`src/rtl/ctrl_pipe_hazard_if.sv`:
```
// rtl/ctrl_pipe_hazard_if.sv - decoder/datapath <-> pipeline-control bundle
interface ctrl_pipe_hazard_if #(
    parameter int RA_W  = 5,
    parameter int AOP_W = 2
);
    logic             id_reg_dst;
    logic             id_reg_write;
    logic             id_alu_src;
    logic             id_mem_read;
    logic             id_mem_write;
    logic             id_mem_to_reg;
    logic             id_sel_pc;
    logic             id_branch;
    logic             id_branch_not;
    logic [AOP_W-1:0] id_alu_op;
    logic [RA_W-1:0]  id_rs;
    logic [RA_W-1:0]  id_rt;
    logic [RA_W-1:0]  id_rd;
    logic             ex_zero;

    logic             ex_reg_dst;
    logic             ex_alu_src;
    logic             ex_branch;
    logic             ex_branch_not;
    logic [AOP_W-1:0] ex_alu_op;
    logic             mem_mem_read;
    logic             mem_mem_write;
    logic             wb_reg_write;
    logic             wb_mem_to_reg;
    logic [RA_W-1:0]  wb_dst;
    logic [1:0]       fwd_a;
    logic [1:0]       fwd_b;
    logic             pc_write;
    logic             ifid_write;
    logic             ifid_flush;
    logic             pc_src_branch;

    modport master (
        output id_reg_dst, id_reg_write, id_alu_src, id_mem_read, id_mem_write,
               id_mem_to_reg, id_sel_pc, id_branch, id_branch_not, id_alu_op,
               id_rs, id_rt, id_rd, ex_zero,
        input  ex_reg_dst, ex_alu_src, ex_branch, ex_branch_not, ex_alu_op,
               mem_mem_read, mem_mem_write, wb_reg_write, wb_mem_to_reg, wb_dst,
               fwd_a, fwd_b, pc_write, ifid_write, ifid_flush, pc_src_branch
    );

    modport slave (
        input  id_reg_dst, id_reg_write, id_alu_src, id_mem_read, id_mem_write,
               id_mem_to_reg, id_sel_pc, id_branch, id_branch_not, id_alu_op,
               id_rs, id_rt, id_rd, ex_zero,
        output ex_reg_dst, ex_alu_src, ex_branch, ex_branch_not, ex_alu_op,
               mem_mem_read, mem_mem_write, wb_reg_write, wb_mem_to_reg, wb_dst,
               fwd_a, fwd_b, pc_write, ifid_write, ifid_flush, pc_src_branch
    );
endinterface

```
`src/rtl/ctrl_pipe_hazard.sv`:
```
// rtl/ctrl_pipe_hazard.sv - MIPS control pipeline, stalls, flushes, forwarding
// CTRL_PIPE_FORWARDING_EN: defined = EX forwarding; undefined = stall on any RAW.
module ctrl_pipe_hazard #(
    parameter int RA_W  = 5,
    parameter int AOP_W = 2
) (
    input  logic               clk,
    input  logic               rst,
    ctrl_pipe_hazard_if.slave  bus
);
    logic             ex_reg_dst_q, ex_reg_write_q, ex_alu_src_q, ex_mem_read_q;
    logic             ex_mem_write_q, ex_mem_to_reg_q, ex_branch_q, ex_branch_not_q;
    logic [AOP_W-1:0] ex_alu_op_q;
    logic [RA_W-1:0]  ex_rt_q, ex_rd_q;
    logic             mem_reg_write_q, mem_mem_read_q, mem_mem_write_q, mem_mem_to_reg_q;
    logic [RA_W-1:0]  mem_dst_q;
    logic             wb_reg_write_q, wb_mem_to_reg_q;
    logic [RA_W-1:0]  wb_dst_q;
`ifdef CTRL_PIPE_FORWARDING_EN
    logic [RA_W-1:0]  ex_rs_q;
`endif

    logic [RA_W-1:0]  ex_dst;
    logic             load_use, hazard, taken, stall, bubble;

    assign ex_dst   = ex_reg_dst_q ? ex_rd_q : ex_rt_q;
    assign load_use = ex_mem_read_q && (ex_rt_q != '0) &&
                      ((ex_rt_q == bus.id_rs) || (ex_rt_q == bus.id_rt));

`ifdef CTRL_PIPE_FORWARDING_EN
    function automatic logic [1:0] fwd_sel(input logic [RA_W-1:0] src);
        if (mem_reg_write_q && (mem_dst_q != '0) && (mem_dst_q == src))
            return 2'b10;
        else if (wb_reg_write_q && (wb_dst_q != '0) && (wb_dst_q == src))
            return 2'b01;
        else
            return 2'b00;
    endfunction

    assign hazard    = load_use;
    assign bus.fwd_a = fwd_sel(ex_rs_q);
    assign bus.fwd_b = fwd_sel(ex_rt_q);
`else
    // Without bypass paths, any producer still in EX or MEM must retire first.
    function automatic logic raw_hit(input logic [RA_W-1:0] src);
        return (src != '0) &&
               ((ex_reg_write_q && (ex_dst == src)) ||
                (mem_reg_write_q && (mem_dst_q == src)));
    endfunction

    assign hazard    = load_use || raw_hit(bus.id_rs) || raw_hit(bus.id_rt);
    assign bus.fwd_a = 2'b00;
    assign bus.fwd_b = 2'b00;
`endif

    assign taken  = (ex_branch_q && bus.ex_zero) || (ex_branch_not_q && !bus.ex_zero);
    assign stall  = hazard && !taken;
    assign bubble = stall || taken;

    always_comb begin
        bus.pc_write      = 1'b1;
        bus.ifid_write    = 1'b1;
        bus.ifid_flush    = 1'b0;
        bus.pc_src_branch = 1'b0;
        if (!rst) begin
            bus.pc_write      = !stall;
            bus.ifid_write    = !stall;
            bus.ifid_flush    = taken || bus.id_sel_pc;
            bus.pc_src_branch = taken;
        end
    end

    always_ff @(posedge clk) begin
        if (rst) begin
            ex_reg_dst_q     <= 1'b0;
            ex_reg_write_q   <= 1'b0;
            ex_alu_src_q     <= 1'b0;
            ex_mem_read_q    <= 1'b0;
            ex_mem_write_q   <= 1'b0;
            ex_mem_to_reg_q  <= 1'b0;
            ex_branch_q      <= 1'b0;
            ex_branch_not_q  <= 1'b0;
            ex_alu_op_q      <= '0;
            ex_rt_q          <= '0;
            ex_rd_q          <= '0;
            mem_reg_write_q  <= 1'b0;
            mem_mem_read_q   <= 1'b0;
            mem_mem_write_q  <= 1'b0;
            mem_mem_to_reg_q <= 1'b0;
            mem_dst_q        <= '0;
            wb_reg_write_q   <= 1'b0;
            wb_mem_to_reg_q  <= 1'b0;
            wb_dst_q         <= '0;
`ifdef CTRL_PIPE_FORWARDING_EN
            ex_rs_q          <= '0;
`endif
        end else begin
            ex_reg_dst_q     <= bubble ? 1'b0 : bus.id_reg_dst;
            ex_reg_write_q   <= bubble ? 1'b0 : bus.id_reg_write;
            ex_alu_src_q     <= bubble ? 1'b0 : bus.id_alu_src;
            ex_mem_read_q    <= bubble ? 1'b0 : bus.id_mem_read;
            ex_mem_write_q   <= bubble ? 1'b0 : bus.id_mem_write;
            ex_mem_to_reg_q  <= bubble ? 1'b0 : bus.id_mem_to_reg;
            ex_branch_q      <= bubble ? 1'b0 : bus.id_branch;
            ex_branch_not_q  <= bubble ? 1'b0 : bus.id_branch_not;
            ex_alu_op_q      <= bubble ? '0   : bus.id_alu_op;
            ex_rt_q          <= bus.id_rt;
            ex_rd_q          <= bus.id_rd;
`ifdef CTRL_PIPE_FORWARDING_EN
            ex_rs_q          <= bus.id_rs;
`endif
            mem_reg_write_q  <= ex_reg_write_q;
            mem_mem_read_q   <= ex_mem_read_q;
            mem_mem_write_q  <= ex_mem_write_q;
            mem_mem_to_reg_q <= ex_mem_to_reg_q;
            mem_dst_q        <= ex_dst;
            wb_reg_write_q   <= mem_reg_write_q;
            wb_mem_to_reg_q  <= mem_mem_to_reg_q;
            wb_dst_q         <= mem_dst_q;
        end
    end

    assign bus.ex_reg_dst    = ex_reg_dst_q;
    assign bus.ex_alu_src    = ex_alu_src_q;
    assign bus.ex_branch     = ex_branch_q;
    assign bus.ex_branch_not = ex_branch_not_q;
    assign bus.ex_alu_op     = ex_alu_op_q;
    assign bus.mem_mem_read  = mem_mem_read_q;
    assign bus.mem_mem_write = mem_mem_write_q;
    assign bus.wb_reg_write  = wb_reg_write_q;
    assign bus.wb_mem_to_reg = wb_mem_to_reg_q;
    assign bus.wb_dst        = wb_dst_q;
endmodule

```
`src/flat_wrapper.sv`:
```
// flat-port wrapper written by rule: the top's interface ports become plain ports
module ctrl_pipe_hazard_flat 
#(
    parameter int RA_W  = 5,
    parameter int AOP_W = 2
)
  (clk, rst, bus_id_reg_dst, bus_id_reg_write, bus_id_alu_src, bus_id_mem_read, bus_id_mem_write, bus_id_mem_to_reg, bus_id_sel_pc, bus_id_branch, bus_id_branch_not, bus_id_alu_op, bus_id_rs, bus_id_rt, bus_id_rd, bus_ex_zero, bus_ex_reg_dst, bus_ex_alu_src, bus_ex_branch, bus_ex_branch_not, bus_ex_alu_op, bus_mem_mem_read, bus_mem_mem_write, bus_wb_reg_write, bus_wb_mem_to_reg, bus_wb_dst, bus_fwd_a, bus_fwd_b, bus_pc_write, bus_ifid_write, bus_ifid_flush, bus_pc_src_branch);
  ctrl_pipe_hazard_if #(.RA_W(RA_W), .AOP_W(AOP_W)) bus_i ();
  input  logic clk;
  input  logic rst;
  input wire logic [$bits(bus_i.id_reg_dst)-1:0] bus_id_reg_dst;
  input wire logic [$bits(bus_i.id_reg_write)-1:0] bus_id_reg_write;
  input wire logic [$bits(bus_i.id_alu_src)-1:0] bus_id_alu_src;
  input wire logic [$bits(bus_i.id_mem_read)-1:0] bus_id_mem_read;
  input wire logic [$bits(bus_i.id_mem_write)-1:0] bus_id_mem_write;
  input wire logic [$bits(bus_i.id_mem_to_reg)-1:0] bus_id_mem_to_reg;
  input wire logic [$bits(bus_i.id_sel_pc)-1:0] bus_id_sel_pc;
  input wire logic [$bits(bus_i.id_branch)-1:0] bus_id_branch;
  input wire logic [$bits(bus_i.id_branch_not)-1:0] bus_id_branch_not;
  input wire logic [$bits(bus_i.id_alu_op)-1:0] bus_id_alu_op;
  input wire logic [$bits(bus_i.id_rs)-1:0] bus_id_rs;
  input wire logic [$bits(bus_i.id_rt)-1:0] bus_id_rt;
  input wire logic [$bits(bus_i.id_rd)-1:0] bus_id_rd;
  input wire logic [$bits(bus_i.ex_zero)-1:0] bus_ex_zero;
  output wire logic [$bits(bus_i.ex_reg_dst)-1:0] bus_ex_reg_dst;
  output wire logic [$bits(bus_i.ex_alu_src)-1:0] bus_ex_alu_src;
  output wire logic [$bits(bus_i.ex_branch)-1:0] bus_ex_branch;
  output wire logic [$bits(bus_i.ex_branch_not)-1:0] bus_ex_branch_not;
  output wire logic [$bits(bus_i.ex_alu_op)-1:0] bus_ex_alu_op;
  output wire logic [$bits(bus_i.mem_mem_read)-1:0] bus_mem_mem_read;
  output wire logic [$bits(bus_i.mem_mem_write)-1:0] bus_mem_mem_write;
  output wire logic [$bits(bus_i.wb_reg_write)-1:0] bus_wb_reg_write;
  output wire logic [$bits(bus_i.wb_mem_to_reg)-1:0] bus_wb_mem_to_reg;
  output wire logic [$bits(bus_i.wb_dst)-1:0] bus_wb_dst;
  output wire logic [$bits(bus_i.fwd_a)-1:0] bus_fwd_a;
  output wire logic [$bits(bus_i.fwd_b)-1:0] bus_fwd_b;
  output wire logic [$bits(bus_i.pc_write)-1:0] bus_pc_write;
  output wire logic [$bits(bus_i.ifid_write)-1:0] bus_ifid_write;
  output wire logic [$bits(bus_i.ifid_flush)-1:0] bus_ifid_flush;
  output wire logic [$bits(bus_i.pc_src_branch)-1:0] bus_pc_src_branch;
  assign bus_i.id_reg_dst = bus_id_reg_dst;
  assign bus_i.id_reg_write = bus_id_reg_write;
  assign bus_i.id_alu_src = bus_id_alu_src;
  assign bus_i.id_mem_read = bus_id_mem_read;
  assign bus_i.id_mem_write = bus_id_mem_write;
  assign bus_i.id_mem_to_reg = bus_id_mem_to_reg;
  assign bus_i.id_sel_pc = bus_id_sel_pc;
  assign bus_i.id_branch = bus_id_branch;
  assign bus_i.id_branch_not = bus_id_branch_not;
  assign bus_i.id_alu_op = bus_id_alu_op;
  assign bus_i.id_rs = bus_id_rs;
  assign bus_i.id_rt = bus_id_rt;
  assign bus_i.id_rd = bus_id_rd;
  assign bus_i.ex_zero = bus_ex_zero;
  assign bus_ex_reg_dst = bus_i.ex_reg_dst;
  assign bus_ex_alu_src = bus_i.ex_alu_src;
  assign bus_ex_branch = bus_i.ex_branch;
  assign bus_ex_branch_not = bus_i.ex_branch_not;
  assign bus_ex_alu_op = bus_i.ex_alu_op;
  assign bus_mem_mem_read = bus_i.mem_mem_read;
  assign bus_mem_mem_write = bus_i.mem_mem_write;
  assign bus_wb_reg_write = bus_i.wb_reg_write;
  assign bus_wb_mem_to_reg = bus_i.wb_mem_to_reg;
  assign bus_wb_dst = bus_i.wb_dst;
  assign bus_fwd_a = bus_i.fwd_a;
  assign bus_fwd_b = bus_i.fwd_b;
  assign bus_pc_write = bus_i.pc_write;
  assign bus_ifid_write = bus_i.ifid_write;
  assign bus_ifid_flush = bus_i.ifid_flush;
  assign bus_pc_src_branch = bus_i.pc_src_branch;
  ctrl_pipe_hazard #(.RA_W(RA_W), .AOP_W(AOP_W)) u_core (.clk(clk), .rst(rst), .bus(bus_i));
endmodule
```
`config.mk`:
```
export PLATFORM = asap7
export DESIGN_NAME = ctrl_pipe_hazard_flat
export DESIGN_NICKNAME = d
export VERILOG_FILES = /design/src/rtl/ctrl_pipe_hazard_if.sv /design/src/rtl/ctrl_pipe_hazard.sv /design/src/flat_wrapper.sv
export SDC_FILE = /design/constraint.sdc
export NUM_CORES = 1
export LEC_CHECK = 0
export BUFFER_PORTS_ARGS = -buffer_cell BUFx4_ASAP7_75t_R
export CORE_AREA = 3 3 10.9 11.1
export CORNER = BC
export DETAILED_ROUTE_END_ITERATION = 8
export DIE_AREA = 0 0 13.9 14.1
export PLACE_DENSITY = 0.7
export REMOVE_ABC_BUFFERS = 1
export SLEW_MARGIN = 10
export SYNTH_ARGS = -nofsm -noshare
export SYNTH_HDL_FRONTEND = slang
export SYNTH_SLANG_ARGS = --single-unit
```
`constraint.sdc`:
```
# times in ps, capacitances in fF
create_clock -name clk -period 580 [get_ports clk]
set_input_delay 58 -clock clk [delete_from_list [all_inputs] [get_ports clk]]
set_output_delay 58 -clock clk [all_outputs]
set_load 5 [all_outputs]
```
-- Word level (Yosys, flattened, before mapping)
Index checks and enable logic that the tools add are counted.
W data, S select, Z words.
- flip-flop bits (word level): 36
- input port bits: 29
- output and inout bits: 23
- eq/ne operators: 6
- mux-type cells: 4
- reductions and logical operators: 26
- operator list (kind ; count):
    $eq A5 B5 Y1 ; 6
    $reduce_bool A5 Y1 ; 3
    $logic_and A1 B1 Y1 ; 11
    $logic_or A1 B1 Y1 ; 8
    $mux W5 ; 1
    $logic_not A1 Y1 ; 3
    $mux W1 ; 3
    $reduce_or A2 Y1 ; 1

-- Longest topological paths before layout
Gate-level depths: netlist of the first run.
- word-level depth: 10
- depth in mapped cells: 8
- gate-level depth less buffers: 7

-- Worst setup path after synthesis of the first run
Ideal clock, no wire load.
- kind: input to output
- start: input bus_id_rt[2]
- end: output bus_pc_write
- data arrival time: 243.2 ps
- required time: 522.0 ps
- setup slack: 278.8 ps
- stages: 8
- path buffers: 2
- path through: BUFx3 -> XNOR2x2 -> OR5x1 -> AO221x1 -> OA21x2 -> OA211x2 -> OR3x2 -> BUFx2
- cells in the longest elaborated chain, start to end: 8
- ends and longest elaborated chain (what ; RTL line ; source):
    start: declaration ; flat_wrapper.sv:22 ; input wire logic [$bits(bus_i.id_rt)-1:0] bus_id_rt;
    $eq A5 B5 Y1, on equally long branches ; ctrl_pipe_hazard.sv:28, ctrl_pipe_hazard.sv:47, ctrl_pipe_hazard.sv:48 ;
    $logic_or A1 B1 Y1, or another cell as far along ; ctrl_pipe_hazard.sv:28 ; ((ex_rt_q == bus.id_rs) || (ex_rt_q == bus.id_rt));
    $logic_and A1 B1 Y1 or $logic_or A1 B1 Y1 (tied branches) ; ctrl_pipe_hazard.sv:27, ctrl_pipe_hazard.sv:47 ;
    $logic_or A1 B1 Y1 or $logic_and A1 B1 Y1 (tied branches) ; ctrl_pipe_hazard.sv:51, ctrl_pipe_hazard.sv:46 ;
    $logic_or A1 B1 Y1 * ; ctrl_pipe_hazard.sv:51 ; assign hazard = load_use || raw_hit(bus.id_rs) || raw_hit(bus.id_rt);
    $logic_and A1 B1 Y1 * ; ctrl_pipe_hazard.sv:57 ; assign stall = hazard && !taken;
    $logic_not A1 Y1 * ; - ;
    $mux W1 * ; - ;
    end: declaration ; flat_wrapper.sv:37 ; output wire logic [$bits(bus_i.pc_write)-1:0] bus_pc_write;
Mark *: on every way between the ends. The rest lies on a longest branch, timed or not.

-- Worst setup path in the final report of the first run
- start: register u_core.ex_reg_dst_q, in the netlist u_core.bus.ex_reg_dst
- end: output bus_pc_write
- cells in the longest elaborated chain, start to end: 10
- ends and longest elaborated chain (what ; RTL line ; source):
    start: declaration ; ctrl_pipe_hazard.sv:11 ; logic ex_reg_dst_q, ex_reg_write_q, ex_alu_src_q, ex_mem_read_q;
    start signal: assignment ; ctrl_pipe_hazard.sv:98 ; ex_reg_dst_q <= bubble ? 1'b0 : bus.id_reg_dst;
    $mux W5 * ; ctrl_pipe_hazard.sv:26 ; assign ex_dst = ex_reg_dst_q ? ex_rd_q : ex_rt_q;
    $eq A5 B5 Y1 ; ctrl_pipe_hazard.sv:47 ; ((ex_reg_write_q && (ex_dst == src)) ||
    $logic_and A1 B1 Y1 ; ctrl_pipe_hazard.sv:47 ;
    $logic_or A1 B1 Y1 ; ctrl_pipe_hazard.sv:47 ;
    $logic_and A1 B1 Y1 ; ctrl_pipe_hazard.sv:46 ; return (src != '0) &&
    $logic_or A1 B1 Y1 ; ctrl_pipe_hazard.sv:51 ;
    $logic_or A1 B1 Y1 * ; ctrl_pipe_hazard.sv:51 ;
    $logic_and A1 B1 Y1 * ; ctrl_pipe_hazard.sv:57 ;
    $logic_not A1 Y1 * ; ctrl_pipe_hazard.sv:66 ; bus.pc_write = !stall;
    $mux W1 * ; ctrl_pipe_hazard.sv:65 ; if (!rst) begin
Marks and branches as above.

==> metrics.md, run 1 <==
| Metric | Value |
|---|---|
| Reg2Reg Depth | 7 |
| Final setup viols | 0 |
| # diodes | 0 |
| Mapped Cells | 164 |
| DR WL/cell | 1.78 um |
| Clock Skew | 2.63 ps |
| Root Driver | BUFx2 |
| Initial Utilization | 38.7% |
| Fin nets | 240 |
| Clock share of power | 31.8% |
| Wire length on M2 | 151 um |
| Drt first pass iters | 2 |
| CP required | 522 ps |
| Ports | 52 |
| Largest net degree at the start of global routing | 20 |
| Unique masters post-synth | 25 |
| Pint | 166 uW |
| M3 wire length | 196 um |
| Clock Path Buffers | 2 |
| CTS tree | built |
| Seq/Total Area, Yosys | 44.2% |
| First-pass GRT wire length | 721 um |
| Seq pwr share | 46.2% |
| Setup_tns | 0 ps |
| R2R Path Start | u_core.bus.ex_reg_dst |
| Vias/cell | 5.23 |
| Port bufs | 47 |
| Drt initial violations | 25 |
| Switching power | 55.2 uW |
| Fmax | 2840 MHz |
| Min Tclk post-route | 352 ps |
| Die Y | 14.1 um |
| Area Overhead vs Synth | 28.4% |
| Die X | 13.9 um |
| Via Count | 1411 |
| Post-route DRC | 0 |
| CTS sink count | 36 |
| Clock Latency Late Sink | 38 ps |
| Comb power frac | 22.0% |
| Hold Path Class | primary input to flip-flop |
| Slowest-stage cell, CP | DFFHQNx1 |
| Syn avg cell area | 0.145 um^2 |
| Rows | 29 |
| Path type of the worst setup path | flip-flop to primary output |
| Crit path max-delay family | simple AND/OR/NAND/NOR gates |
| Reg2Reg Setup Slack | 357 ps |
| CTS H-tree lvls | 2 |
| Routed M4 length | 72 um |
| Unrepaired setup endpoints after global routing | no |
| Overall Global Routing Usage | 3.02% |
| Num CTS Buffers | 5 |
| Slew Limit Fails | 0 |
| Share of post-route cells with drive strength above 1 | 53.3% |
| Vias in the first global route | 1409 |
| WHS Endpoint | u_core.bus.ex_reg_dst |
| Sw Share | 25.0% |
| Endpoint class of the critical path | primary output |
| PwrDens | 7250 mW/mm^2 |
| Final-report hold violation count | 0 |
| Hold path depth | 2 |
| Worst slew pin tran | 60.4 ps |
| Worst hold start | bus_id_reg_dst |
| Leak | 20.2 nW |
| Setup repair bufs after CTS | 0 |
| Post-layout util | 49.7% |
| CTS clk-pin slew, worst paths | 24 ps |
| FF+latch count, synth | 36 |
| Final-layout fill cell count | 307 |
| Crit-path cells | AND2x2, AO21x2, XNOR2x1, OR4x1, OA21x2, OA211x2, OR3x2, BUFx4 |
| Final ANT Viol Nets | 0 |
| Maxcap violations | 0 |
| RePlAce Congestion | 0.481 |
| Dpl cells | 262 |
| Worst-path maximum fanout | 11 |
| Worst slew margin | 81.1% |
| DP HPWL | 415 um |
| Overflow after GRT | 0 |
| Worst Path Arrival | 294 ps |
| Largest stage delay on the critical path | 57 ps |
| Crit path buf inv count | 1 |
| Finished Layout Cells | 270 |
| Total core area | 61.3 um^2 |
| Post-route clock period utilization | 60.7% |
| # resized after CTS | 0 |
| Critical R2R Capture | u_core.bus.ex_alu_op[1] |
| DRT Wirelength | 481 um |
| Worst setup SP type | flip-flop |
| Post-CTS Hold Buffers | 0 |
| Die area | 196 um^2 |
| Mapped Area | 23.7 um^2 |
| YS warnings | 1 |
| IR drop worst, VDD | 1.30 mV |
| Status | complete, no violations |
-- area by class of cell --
| class | count | area [um^2] | area share, % |
|---|---|---|---|
| multi-input cells | 100 | 11.6 | 38.0 |
| tie cells | 4 | 0.175 | 0.574 |
| inverters | 17 | 0.787 | 2.58 |
| repair buffers | 47 | 4.80 | 15.7 |
| flip-flops and latches | 36 | 10.5 | 34.4 |
| clock buffers | 8 | 0.948 | 3.11 |
| well taps | 58 | 1.69 | 5.55 |
-- metrics by stage --
step	area (um^2)	power, mW	hold WS (ps)	setup slack, ps
3_5_place_dp	29.5	0.155	33.0	263
4_1_cts	30.5	0.222	32.0	227
6_report	30.5	0.221	33.0	228
3_3_place_gp	29.5	0.154	33.0	264
2_1_floorplan	23.1	0.138	32.4	293
5_1_grt	30.5	0.227	29.5	218
-- cells in the final DEF, fill, tap and decap left out, types with 2 or more instances in the layout --
master    count
BUFx4        47
NOR2x1       18
XNOR2x1       8
OR3x1         2
AND3x2       10
AND2x2       16
INVx1        16
BUFx12        2
AO21x2        5
OA21x2        3
DFFHQNx1     36
BUFx2         5
OR5x1         3
TIELOx1       4
XNOR2x2      21
OR4x1         6
-- how the worst max path moves through the flow --
stage                endpoint  depth (start not counted)                  start
6_report         bus_pc_write                          8  u_core.bus.ex_reg_dst
4_1_cts          bus_pc_write                          8  u_core.bus.ex_reg_dst
3_5_place_dp     bus_pc_write                          8           bus_id_rt[3]
5_1_grt          bus_pc_write                          8  u_core.bus.ex_reg_dst
2_1_floorplan  bus_ifid_write                          7  u_core.bus.ex_reg_dst
3_3_place_gp   bus_ifid_write                          8           bus_id_rt[3]
-- worst reg2reg max path, delay by kind of cell (launching register included) --
kind,cells,stage delay (ps)
AND/OR/NAND/NOR,3,73
flip-flops,1,57
AO/OA/AOI/OAI,3,77
XOR/XNOR,1,17
-- power groups by stage --
stage / sequential (mW) / clock, mW / combinational [mW]
finish: 0.102 / 0.0704 / 0.0487
global route: 0.102 / 0.0741 / 0.0507
global placement: 0.106 / 0 / 0.0488
CTS: 0.102 / 0.0711 / 0.0491
detailed placement: 0.106 / 0 / 0.0491
floorplan: 0.105 / 0 / 0.0328
-- synth_stat cells --
cell type	count	share of area, %
OR4x1	6	2.6
OR5x1	3	1.5
NOR2x1	18	6.6
XNOR2x2	21	14
INVx1	16	2.9
TIELOx1	1	0.18
AO21x2	5	2.1
BUFx2	8	2.5
INVx4	1	0.37
OA21x2	3	1.3
AND2x2	16	5.9
BUFx6f	1	0.61
NAND2x1	1	0.37
AND3x2	10	4.3
AO221x1	1	0.61
OR3x2	1	0.43
AND4x1	1	0.43
BUFx3	1	0.37
AOI21x1	1	0.49
OR3x1	2	0.74
XNOR2x1	8	5.9
DFFHQNx1	36	44
OAI21x1	1	0.49
OA211x2	1	0.49
AO21x1	1	0.37
-- logic make-up (layout without fill, tap and decap cells) --
logic type	Yosys count	after routing	synth area share, %
and+or+nand+nor	58	58	22.9
DFF	36	36	44.2
xor gates and xnor gates	29	29	20.1
buffers and inverters	27	72	6.76
AOI/OAI and AO/OA	13	13	5.90
other	1	4	0.184
-- layer usage --
layer	vias to the layer above	part of all wire (%)	track usage [%]
M4	47	15	2.71
M1	592	-	-
M7	-	0	0
M6	0	0	0
M5	2	13	2.17
M3	76	41	5.08
M2	694	31	5.15
Power figures use the tool's default switching activity.
==> run 2: changes to the inputs <==
Settings changed: ABC_AREA set to 1, CORE_AREA 3 3 10.9 11.1 to 3 3 11.6 11.8, DIE_AREA 0 0 13.9 14.1 to 0 0 14.6 14.8, PLACE_DENSITY 0.7 to 0.72.
Clock period 580 ps to 320 ps, I/O delays scaled along.
==> run 2 against run 1 <==
- clock skew grew 0.40 ps
- register-to-register slack lost 250 ps
- worst setup slack lost 190 ps
- flip-flop and latch count is the same
- final area grew 16%
- largest cell class unchanged
- critical path depth grew 3
- via count grew 26%
- first-iteration DRC count grew 40%
- power grew 76%
- final cell count grew 26%
- sequential share of layout area shrank 4.7 points
- count of clock-buffer cells in the layout shrank 1
==> metrics.md, run 2 <==
| Metric | Value |
|---|---|
| Vias in the first global route | 1791 (was 1409) |
| CTS sink count | 36 (unchanged) |
| Via Count | 1780 (was 1411) |
| Final setup viols | 0 (unchanged) |
| CTS H-tree lvls | 2 (unchanged) |
| Post-route DRC | 0 (unchanged) |
| RePlAce Congestion | 0.516 (was 0.481) |
| Final Cell Area | 35.3 um^2 (was 30.5 um^2) |
| Drt initial violations | 35 (was 25) |
| CP dominant cell by count | NAND2x1 |
| Top-count cell post-synth | NOR2x1 (was DFFHQNx1) |
| Crit path max-delay family | simple AND/OR/NAND/NOR gates (unchanged) |
| M4 Use GR | 1.90% (was 2.71%) |
| Largest net degree at the start of global routing | 20 (unchanged) |
| Share of the synthesized area in the top cell type | 36.5% (was 44.2%) |
| Endpoint class of the critical path | primary output (unchanged) |
| Placed Area | 34.6 um^2 (was 29.5 um^2) |
| FF+latch count, synth | 36 (unchanged) |
| Min Tclk post-route | 281 ps |
| Final-report hold violation count | 0 (unchanged) |
| Synth cell count leaders | NOR2x1 (49), INVx1 (43), DFFHQNx1 (36) (was DFFHQNx1 (36), XNOR2x2 (21), NOR2x1 (18)) |
| Slew Limit Fails | 0 (unchanged) |
| Synth async-reset ratio | 0% (unchanged) |
| Post-CTS Hold Buffers | 0 (unchanged) |
| Worst setup SP type | flip-flop (unchanged) |
| First-pass GRT wire length | 883 um (was 721 um) |
| Worst slew pin tran | 61.9 ps (was 60.4 ps) |
| Crit path buf inv count | 3 (was 1) |
| Initial Utilization | 40.2% (was 38.7%) |
| Maxcap violations | 0 (unchanged) |
| PwrDens | 11000 mW/mm^2 (was 7250 mW/mm^2) |
| # resized after CTS | 0 (unchanged) |
| Unrepaired setup endpoints after global routing | no (unchanged) |
| M2 Usage GRT | 6.10% (was 5.15%) |
| Worst-path maximum fanout | 16 (was 11) |
| IR drop worst, VDD | 2.59 mV (was 1.30 mV) |
| CTS tree | built (unchanged) |
| Die area | 216 um^2 (was 196 um^2) |
| Setup_tns | 0 ps (unchanged) |
| Setup repair bufs after CTS | 0 (unchanged) |
| Fmax | 3560 MHz |
| Most common cell after layout, fill and taps aside | NOR2x1 (was BUFx4) |
| # diodes | 0 (unchanged) |
| Unique masters post-synth | 24 (was 25) |
| Synth top area cells | DFFHQNx1 (37%), NOR2x1 (15%), OAI21x1 (7.3%) (was DFFHQNx1 (44%), XNOR2x2 (14%), NOR2x1 (6.6%)) |
| Final ANT Viol Nets | 0 (unchanged) |
| DRT Wirelength | 570 um (was 481 um) |
| DR WL/cell | 1.67 um (was 1.78 um) |
| Most frequent cells in the layout | NOR2x1 (49), BUFx4 (47), INVx1 (43) (was BUFx4 (47), DFFHQNx1 (36), XNOR2x2 (21)) |
| Overall Global Routing Usage | 3.35% (was 3.02%) |
| DP HPWL | 505 um (was 415 um) |
| Slowest-stage cell, CP | DFFHQNx1 (unchanged) |
| Die Y | 14.8 um (was 14.1 um) |
| Mapped Area | 28.7 um^2 (was 23.7 um^2) |
| Path type of the worst setup path | flip-flop to primary output (unchanged) |
| Leak | 21.7 nW (was 20.2 nW) |
| Share of post-route cells with drive strength above 1 | 34.8% (was 53.3%) |
| Hold Path Class | primary input to flip-flop (unchanged) |
| Total core area | 71.4 um^2 (was 61.3 um^2) |
| Largest stage delay on the critical path | 37 ps (was 57 ps) |
| Fin nets | 307 (was 240) |
| Vias/cell | 5.22 (was 5.23) |
| Grt peak-use layer | M2 (unchanged) |
| Status | complete, no violations (unchanged) |
| Synth area leader | DFFHQNx1 (unchanged) |
| Final-layout fill cell count | 396 (was 307) |
| Worst slew margin | 80.6% (was 81.1%) |
| Die X | 14.6 um (was 13.9 um) |
| Port bufs | 47 (unchanged) |
| Drt first pass iters | 2 (unchanged) |
| Clock Skew | 3.02 ps (was 2.63 ps) |
| CTS clk-pin slew, worst paths | 25 ps (was 24 ps) |
| Syn avg cell area | 0.125 um^2 (was 0.145 um^2) |
| Clock Path Buffers | 2 (unchanged) |
| Crit-path cells | BUFx3, AND2x2, NOR2x1, INVx1, NAND2x1, OAI21x1, NOR3x1, OAI21x1, NAND2x1, NAND2x1, BUFx4 (was AND2x2, AO21x2, XNOR2x1, OR4x1, OA21x2, OA211x2, OR3x2, BUFx4) |
| Post-layout util | 49.4% (was 49.7%) |
| Mapped Cells | 230 (was 164) |
| Worst Path Arrival | 249 ps (was 294 ps) |
| Rows | 31 (was 29) |
| Top FF cell, synth | DFFHQNx1 (unchanged) |
| Seq/Total Area, Yosys | 36.5% (was 44.2%) |
| Root Driver | BUFx2 (unchanged) |
| YS warnings | 1 (unchanged) |
| CP required | 288 ps (was 522 ps) |
| Overflow after GRT | 0 (unchanged) |
| Clock Latency Late Sink | 38 ps (about the same) |
| Ports | 52 (unchanged) |
| Area Overhead vs Synth | 22.9% (was 28.4%) |
| Post-route clock period utilization | 87.9% |
| Num CTS Buffers | 5 (unchanged) |
| Grt M3 use | 6.07% (was 5.08%) |
| Tot Pwr | 388 uW (was 221 uW) |
## run 2: cell types whose count changed in the layout (fill, tap and decap cells not counted), moves of 3 or more
cell / change
NOR2x1: +31
INVx1: +27
OAI21x1: +17
NAND2x1: +12
AND3x2: -10
XNOR2x2: -10
XOR2x2: +9
XNOR2x1: -8
OR4x1: -6
AO21x2: -5
NAND3x1: +4
AND2x2: -3
AOI21x1: +3
NOR2x2: +3
## run 2: stage by stage
stage	cells	setup slack (ps)	hold WS (ps)
after CTS	341	36.5	7.11
after detailed placement	333	82.8	33.2
after global placement	333	85.6	33.1
final	341	38.9	8.16
after global routing	341	24.5	5.15
after floorplan	223	55.5	27.2
## run 2: area by class of cell
| type | count | area, um^2 | share of cell area (%) |
|---|---|---|---|
| inverter | 44 | 1.98 | 5.62 |
| timing repair buffer | 48 | 4.88 | 13.8 |
| tie | 4 | 0.175 | 0.496 |
| multi-input combinational | 139 | 15.2 | 43.1 |
| sequential | 36 | 10.5 | 29.7 |
| clock buffer | 7 | 0.671 | 1.90 |
| clock inverter | 1 | 0.0729 | 0.207 |
| tap | 62 | 1.81 | 5.12 |
## run 2: report_power, final
part	internal [mW]	switching, mW
Sequential	0.177	0.00729
Clock	0.0479	0.0580
Combinational	0.0480	0.0501
## run 2: path summary, 6_finish.rpt
path,start,end,slack (ps),depth (start not counted)
hold reg to reg,u_core.ex_mem_write_q,u_core.bus.mem_mem_write,33,1
setup reg to reg,u_core.bus.ex_reg_dst,u_core.bus.ex_branch_not,107,10
setup / recovery,u_core.bus.ex_reg_dst,bus_ifid_write,39,11
hold / removal,bus_id_rd[3],u_core.ex_rd_q[3],8,2
## run 2: cells by family after synthesis
group                  Yosys count  share of synthesized area, %
AND/OR/NAND/NOR                 91                          30.9
buffers and inverters           54                          10.4
flip-flops                      36                          36.5
AO/OA/AOI/OAI                   28                          10.9
XOR/XNOR                        20                          11.2
other                            1                         0.152
## run 2: layer usage
layer / wire length (um) / vias up
M2: 193 / 883
M7: 0 / -
M6: 0 / 0
M3: 250 / 86
M4: 62 / 39
M1: - / 772
M5: 64 / 0
==> run 3: changes to the inputs <==
==> constraint.sdc (replaced) <==
# times in ps, capacitances in fF
create_clock -name clk -period 320 [get_ports clk]
set_input_delay 0 -clock clk [delete_from_list [all_inputs] [get_ports clk]]
set_output_delay 0 -clock clk [all_outputs]
set_load 5 [all_outputs]
==> run 3 against run 2 <==
- final area increased by 12%
- routed wire length up 11%
- non-clock buffer count rose by 56
- die area unchanged
- register-to-register slack worse by 29 ps
- critical path depth is 1 lower
- final cell count grew 16%
- fmax up 1.5%
- first-iteration DRC count decreased by 34%
- via count up 14%
- critical endpoint is now bus_pc_write
==> metrics.md, run 3 (synthesized netlist as in run 2, its figures left out) <==
| Metric | Value |
|---|---|
| Status | complete, no violations (unchanged) |
| Via Count | 2026 (was 1780) |
| Clock Skew | 3.00 ps (was 3.02 ps) |
| Die X | 14.6 um (unchanged) |
| Wire length on M2 | 205 um (was 193 um) |
| Reg2Reg Depth | 9 (was 10) |
| Min Tclk post-route | 277 ps (was 281 ps) |
| Setup_tns | 0 ps (unchanged) |
| DRT Wirelength | 631 um (was 570 um) |
| DP HPWL | 502 um (was 505 um) |
| CTS tree | built (unchanged) |
| Reg2Reg Setup Slack | 78 ps (was 107 ps) |
| Most common cell after layout, fill and taps aside | BUFx2 (was NOR2x1) |
| Drt initial violations | 23 (was 35) |
| Total core area | 71.4 um^2 (unchanged) |
| RePlAce Congestion | 0.516 (about the same) |
| Worst-path maximum fanout | 14 (was 16) |
| Root Driver | BUFx2 (unchanged) |
| Post-route DRC | 0 (unchanged) |
| Hold Path Class | primary input to flip-flop (unchanged) |
| CTS sink count | 36 (unchanged) |
| R2R Path Start | u_core.bus.ex_reg_dst (unchanged) |
| Unrepaired setup endpoints after global routing | no (unchanged) |
| IR drop worst, VDD | 2.15 mV (was 2.59 mV) |
| Leak | 24.2 nW (was 21.7 nW) |
| Overall Global Routing Usage | 3.69% (was 3.35%) |
| Critical R2R Capture | u_core.ex_reg_write_q (was u_core.bus.ex_branch_not) |
| Num CTS Buffers | 5 (unchanged) |
| Ports | 52 (unchanged) |
| Drt first pass iters | 2 (unchanged) |
| Overflow after GRT | 0 (unchanged) |
| Final setup viols | 0 (unchanged) |
| Fin nets | 363 (was 307) |
| Routed M4 length | 65 um (was 62 um) |
| Post-layout util | 55.1% (was 49.4%) |
| Final-layout fill cell count | 380 (was 396) |
| CTS H-tree lvls | 2 (unchanged) |
| Die area | 216 um^2 (unchanged) |
| Worst setup SP type | flip-flop (unchanged) |
| Slew Limit Fails | 0 (unchanged) |
| M3 wire length | 294 um (was 250 um) |
| Critical path startpoint | u_core.bus.ex_reg_dst (unchanged) |
| Maxcap violations | 0 (unchanged) |
| Register area | 10.5 um^2 (unchanged) |
| Final ANT Viol Nets | 0 (unchanged) |
| Termination of the worst setup path | bus_pc_write (was bus_ifid_write) |
| Path type of the worst setup path | flip-flop to primary output (unchanged) |
| Endpoint class of the critical path | primary output (unchanged) |
| CTS clk-pin slew, worst paths | 25 ps (about the same) |
| Area of the multi-input gates | 15.2 um^2 (unchanged) |
| Share of post-route cells with drive strength above 1 | 45.7% (was 34.8%) |
| Vias/cell | 5.10 (was 5.22) |
| First-pass GRT wire length | 990 um (was 883 um) |
| PwrDens | 10200 mW/mm^2 (was 11000 mW/mm^2) |
| Worst Path Arrival | 277 ps (was 249 ps) |
| DR WL/cell | 1.59 um (was 1.67 um) |
| Post-route clock period utilization | 86.5% (was 87.9%) |
| Die Y | 14.8 um (unchanged) |
| Port bufs | 47 (unchanged) |
| Most frequent cells in the layout | BUFx2 (62), NOR2x1 (49), BUFx4 (47) (was NOR2x1 (49), BUFx4 (47), INVx1 (43)) |
| Area Overhead vs Synth | 37.1% (was 22.9%) |
| Initial Utilization | 40.2% (unchanged) |
| Fmax | 3610 MHz (was 3560 MHz) |
| # diodes | 0 (unchanged) |
| Clock Path Buffers | 2 (unchanged) |
| Rows | 31 (unchanged) |
| Final-report hold violation count | 0 (unchanged) |
| Worst slew pin tran | 102 ps (was 61.9 ps) |
| Vias in the first global route | 2038 (was 1791) |
| # resized after CTS | 0 (unchanged) |
| Largest net degree at the start of global routing | 16 (was 20) |
| Clock Latency Late Sink | 38 ps (about the same) |
| Worst slew margin | 68.1% (was 80.6%) |
| CP required | 320 ps (was 288 ps) |
| Setup repair bufs after CTS | 0 (unchanged) |
-- run 3: cell count changes in the layout (fill, tap and decap cells not counted) --
cell   change
BUFx2     +56
-- run 3: repair_timing --
| item | in CTS | in global routing |
|---|---|---|
| setup endpoints to repair | 0 | 0 |
| hold buffers | 54 | 2 |
| hold endpoints to repair | 32 | 2 |
-- run 3: metrics by stage --
stage          hold slack [ps]  worst slack [ps]  std cells  power (mW)  cell area (um^2)
2_1_floorplan            -4.79              81.1        223       0.259              27.9
3_3_place_gp              19.6              84.2        333       0.290              34.6
3_5_place_dp              19.7              80.7        333       0.290              34.6
4_1_cts                0.00634              42.7        395       0.406              39.2
5_1_grt                  0.610              28.3        397       0.417              39.4
6_report                  2.85              43.1        397       0.404              39.4
-- run 3: how the worst min path moves through the flow --
| stage | from | endpoint | slack (ps) | depth (start not counted) |
|---|---|---|---|---|
| after floorplan | rst | u_core.bus.mem_mem_read | -5 | 1 |
| after global routing | bus_id_mem_to_reg | u_core.ex_mem_to_reg_q | 0.6 | 5 |
| after global placement | bus_id_rd[3] | u_core.ex_rd_q[3] | 20 | 2 |
| final | bus_id_mem_write | u_core.ex_mem_write_q | 3 | 5 |
| after detailed placement | bus_id_rd[0] | u_core.ex_rd_q[0] | 20 | 2 |
| after CTS | bus_id_alu_op[0] | u_core.bus.ex_alu_op[0] | 0.006 | 5 |
-- run 3: final cells by class --
| cell class | count | share of cell area, % |
|---|---|---|
| multi-input combinational | 139 | 38.6 |
| sequential | 36 | 26.7 |
| clock inverter | 1 | 0.185 |
| inverter | 44 | 5.04 |
| timing repair buffer | 104 | 22.8 |
| clock buffer | 7 | 1.70 |
| tap | 62 | 4.59 |
| tie | 4 | 0.444 |
-- run 3: per-layer routing --
layer	global-route usage, %	share of wire (%)	vias up
M7	0	0	-
M6	0	0	0
M5	2.64	10	0
M4	1.97	10	38
M3	7.13	47	95
M2	6.43	32	1009
M1	-	-	884
-- run 3: report_power, final --
group,total [mW],leakage (nW),internal [mW],switching (mW)
Clock,0.105,0.538,0.0478,0.0575
Sequential,0.186,5.83,0.177,0.00888
Combinational,0.112,17.8,0.0596,0.0528
-- run 3: critical path, cell delays in order (launching register included) --
cell      delay [ps]
DFFHQNx1          79
INVx5             21
NOR2x1            19
NOR2x1            16
AOI21x1           10
NAND3x1           15
OAI21x1            9
AOI21x1           19
NAND2x1           10
NAND2x1           11
BUFx4             23
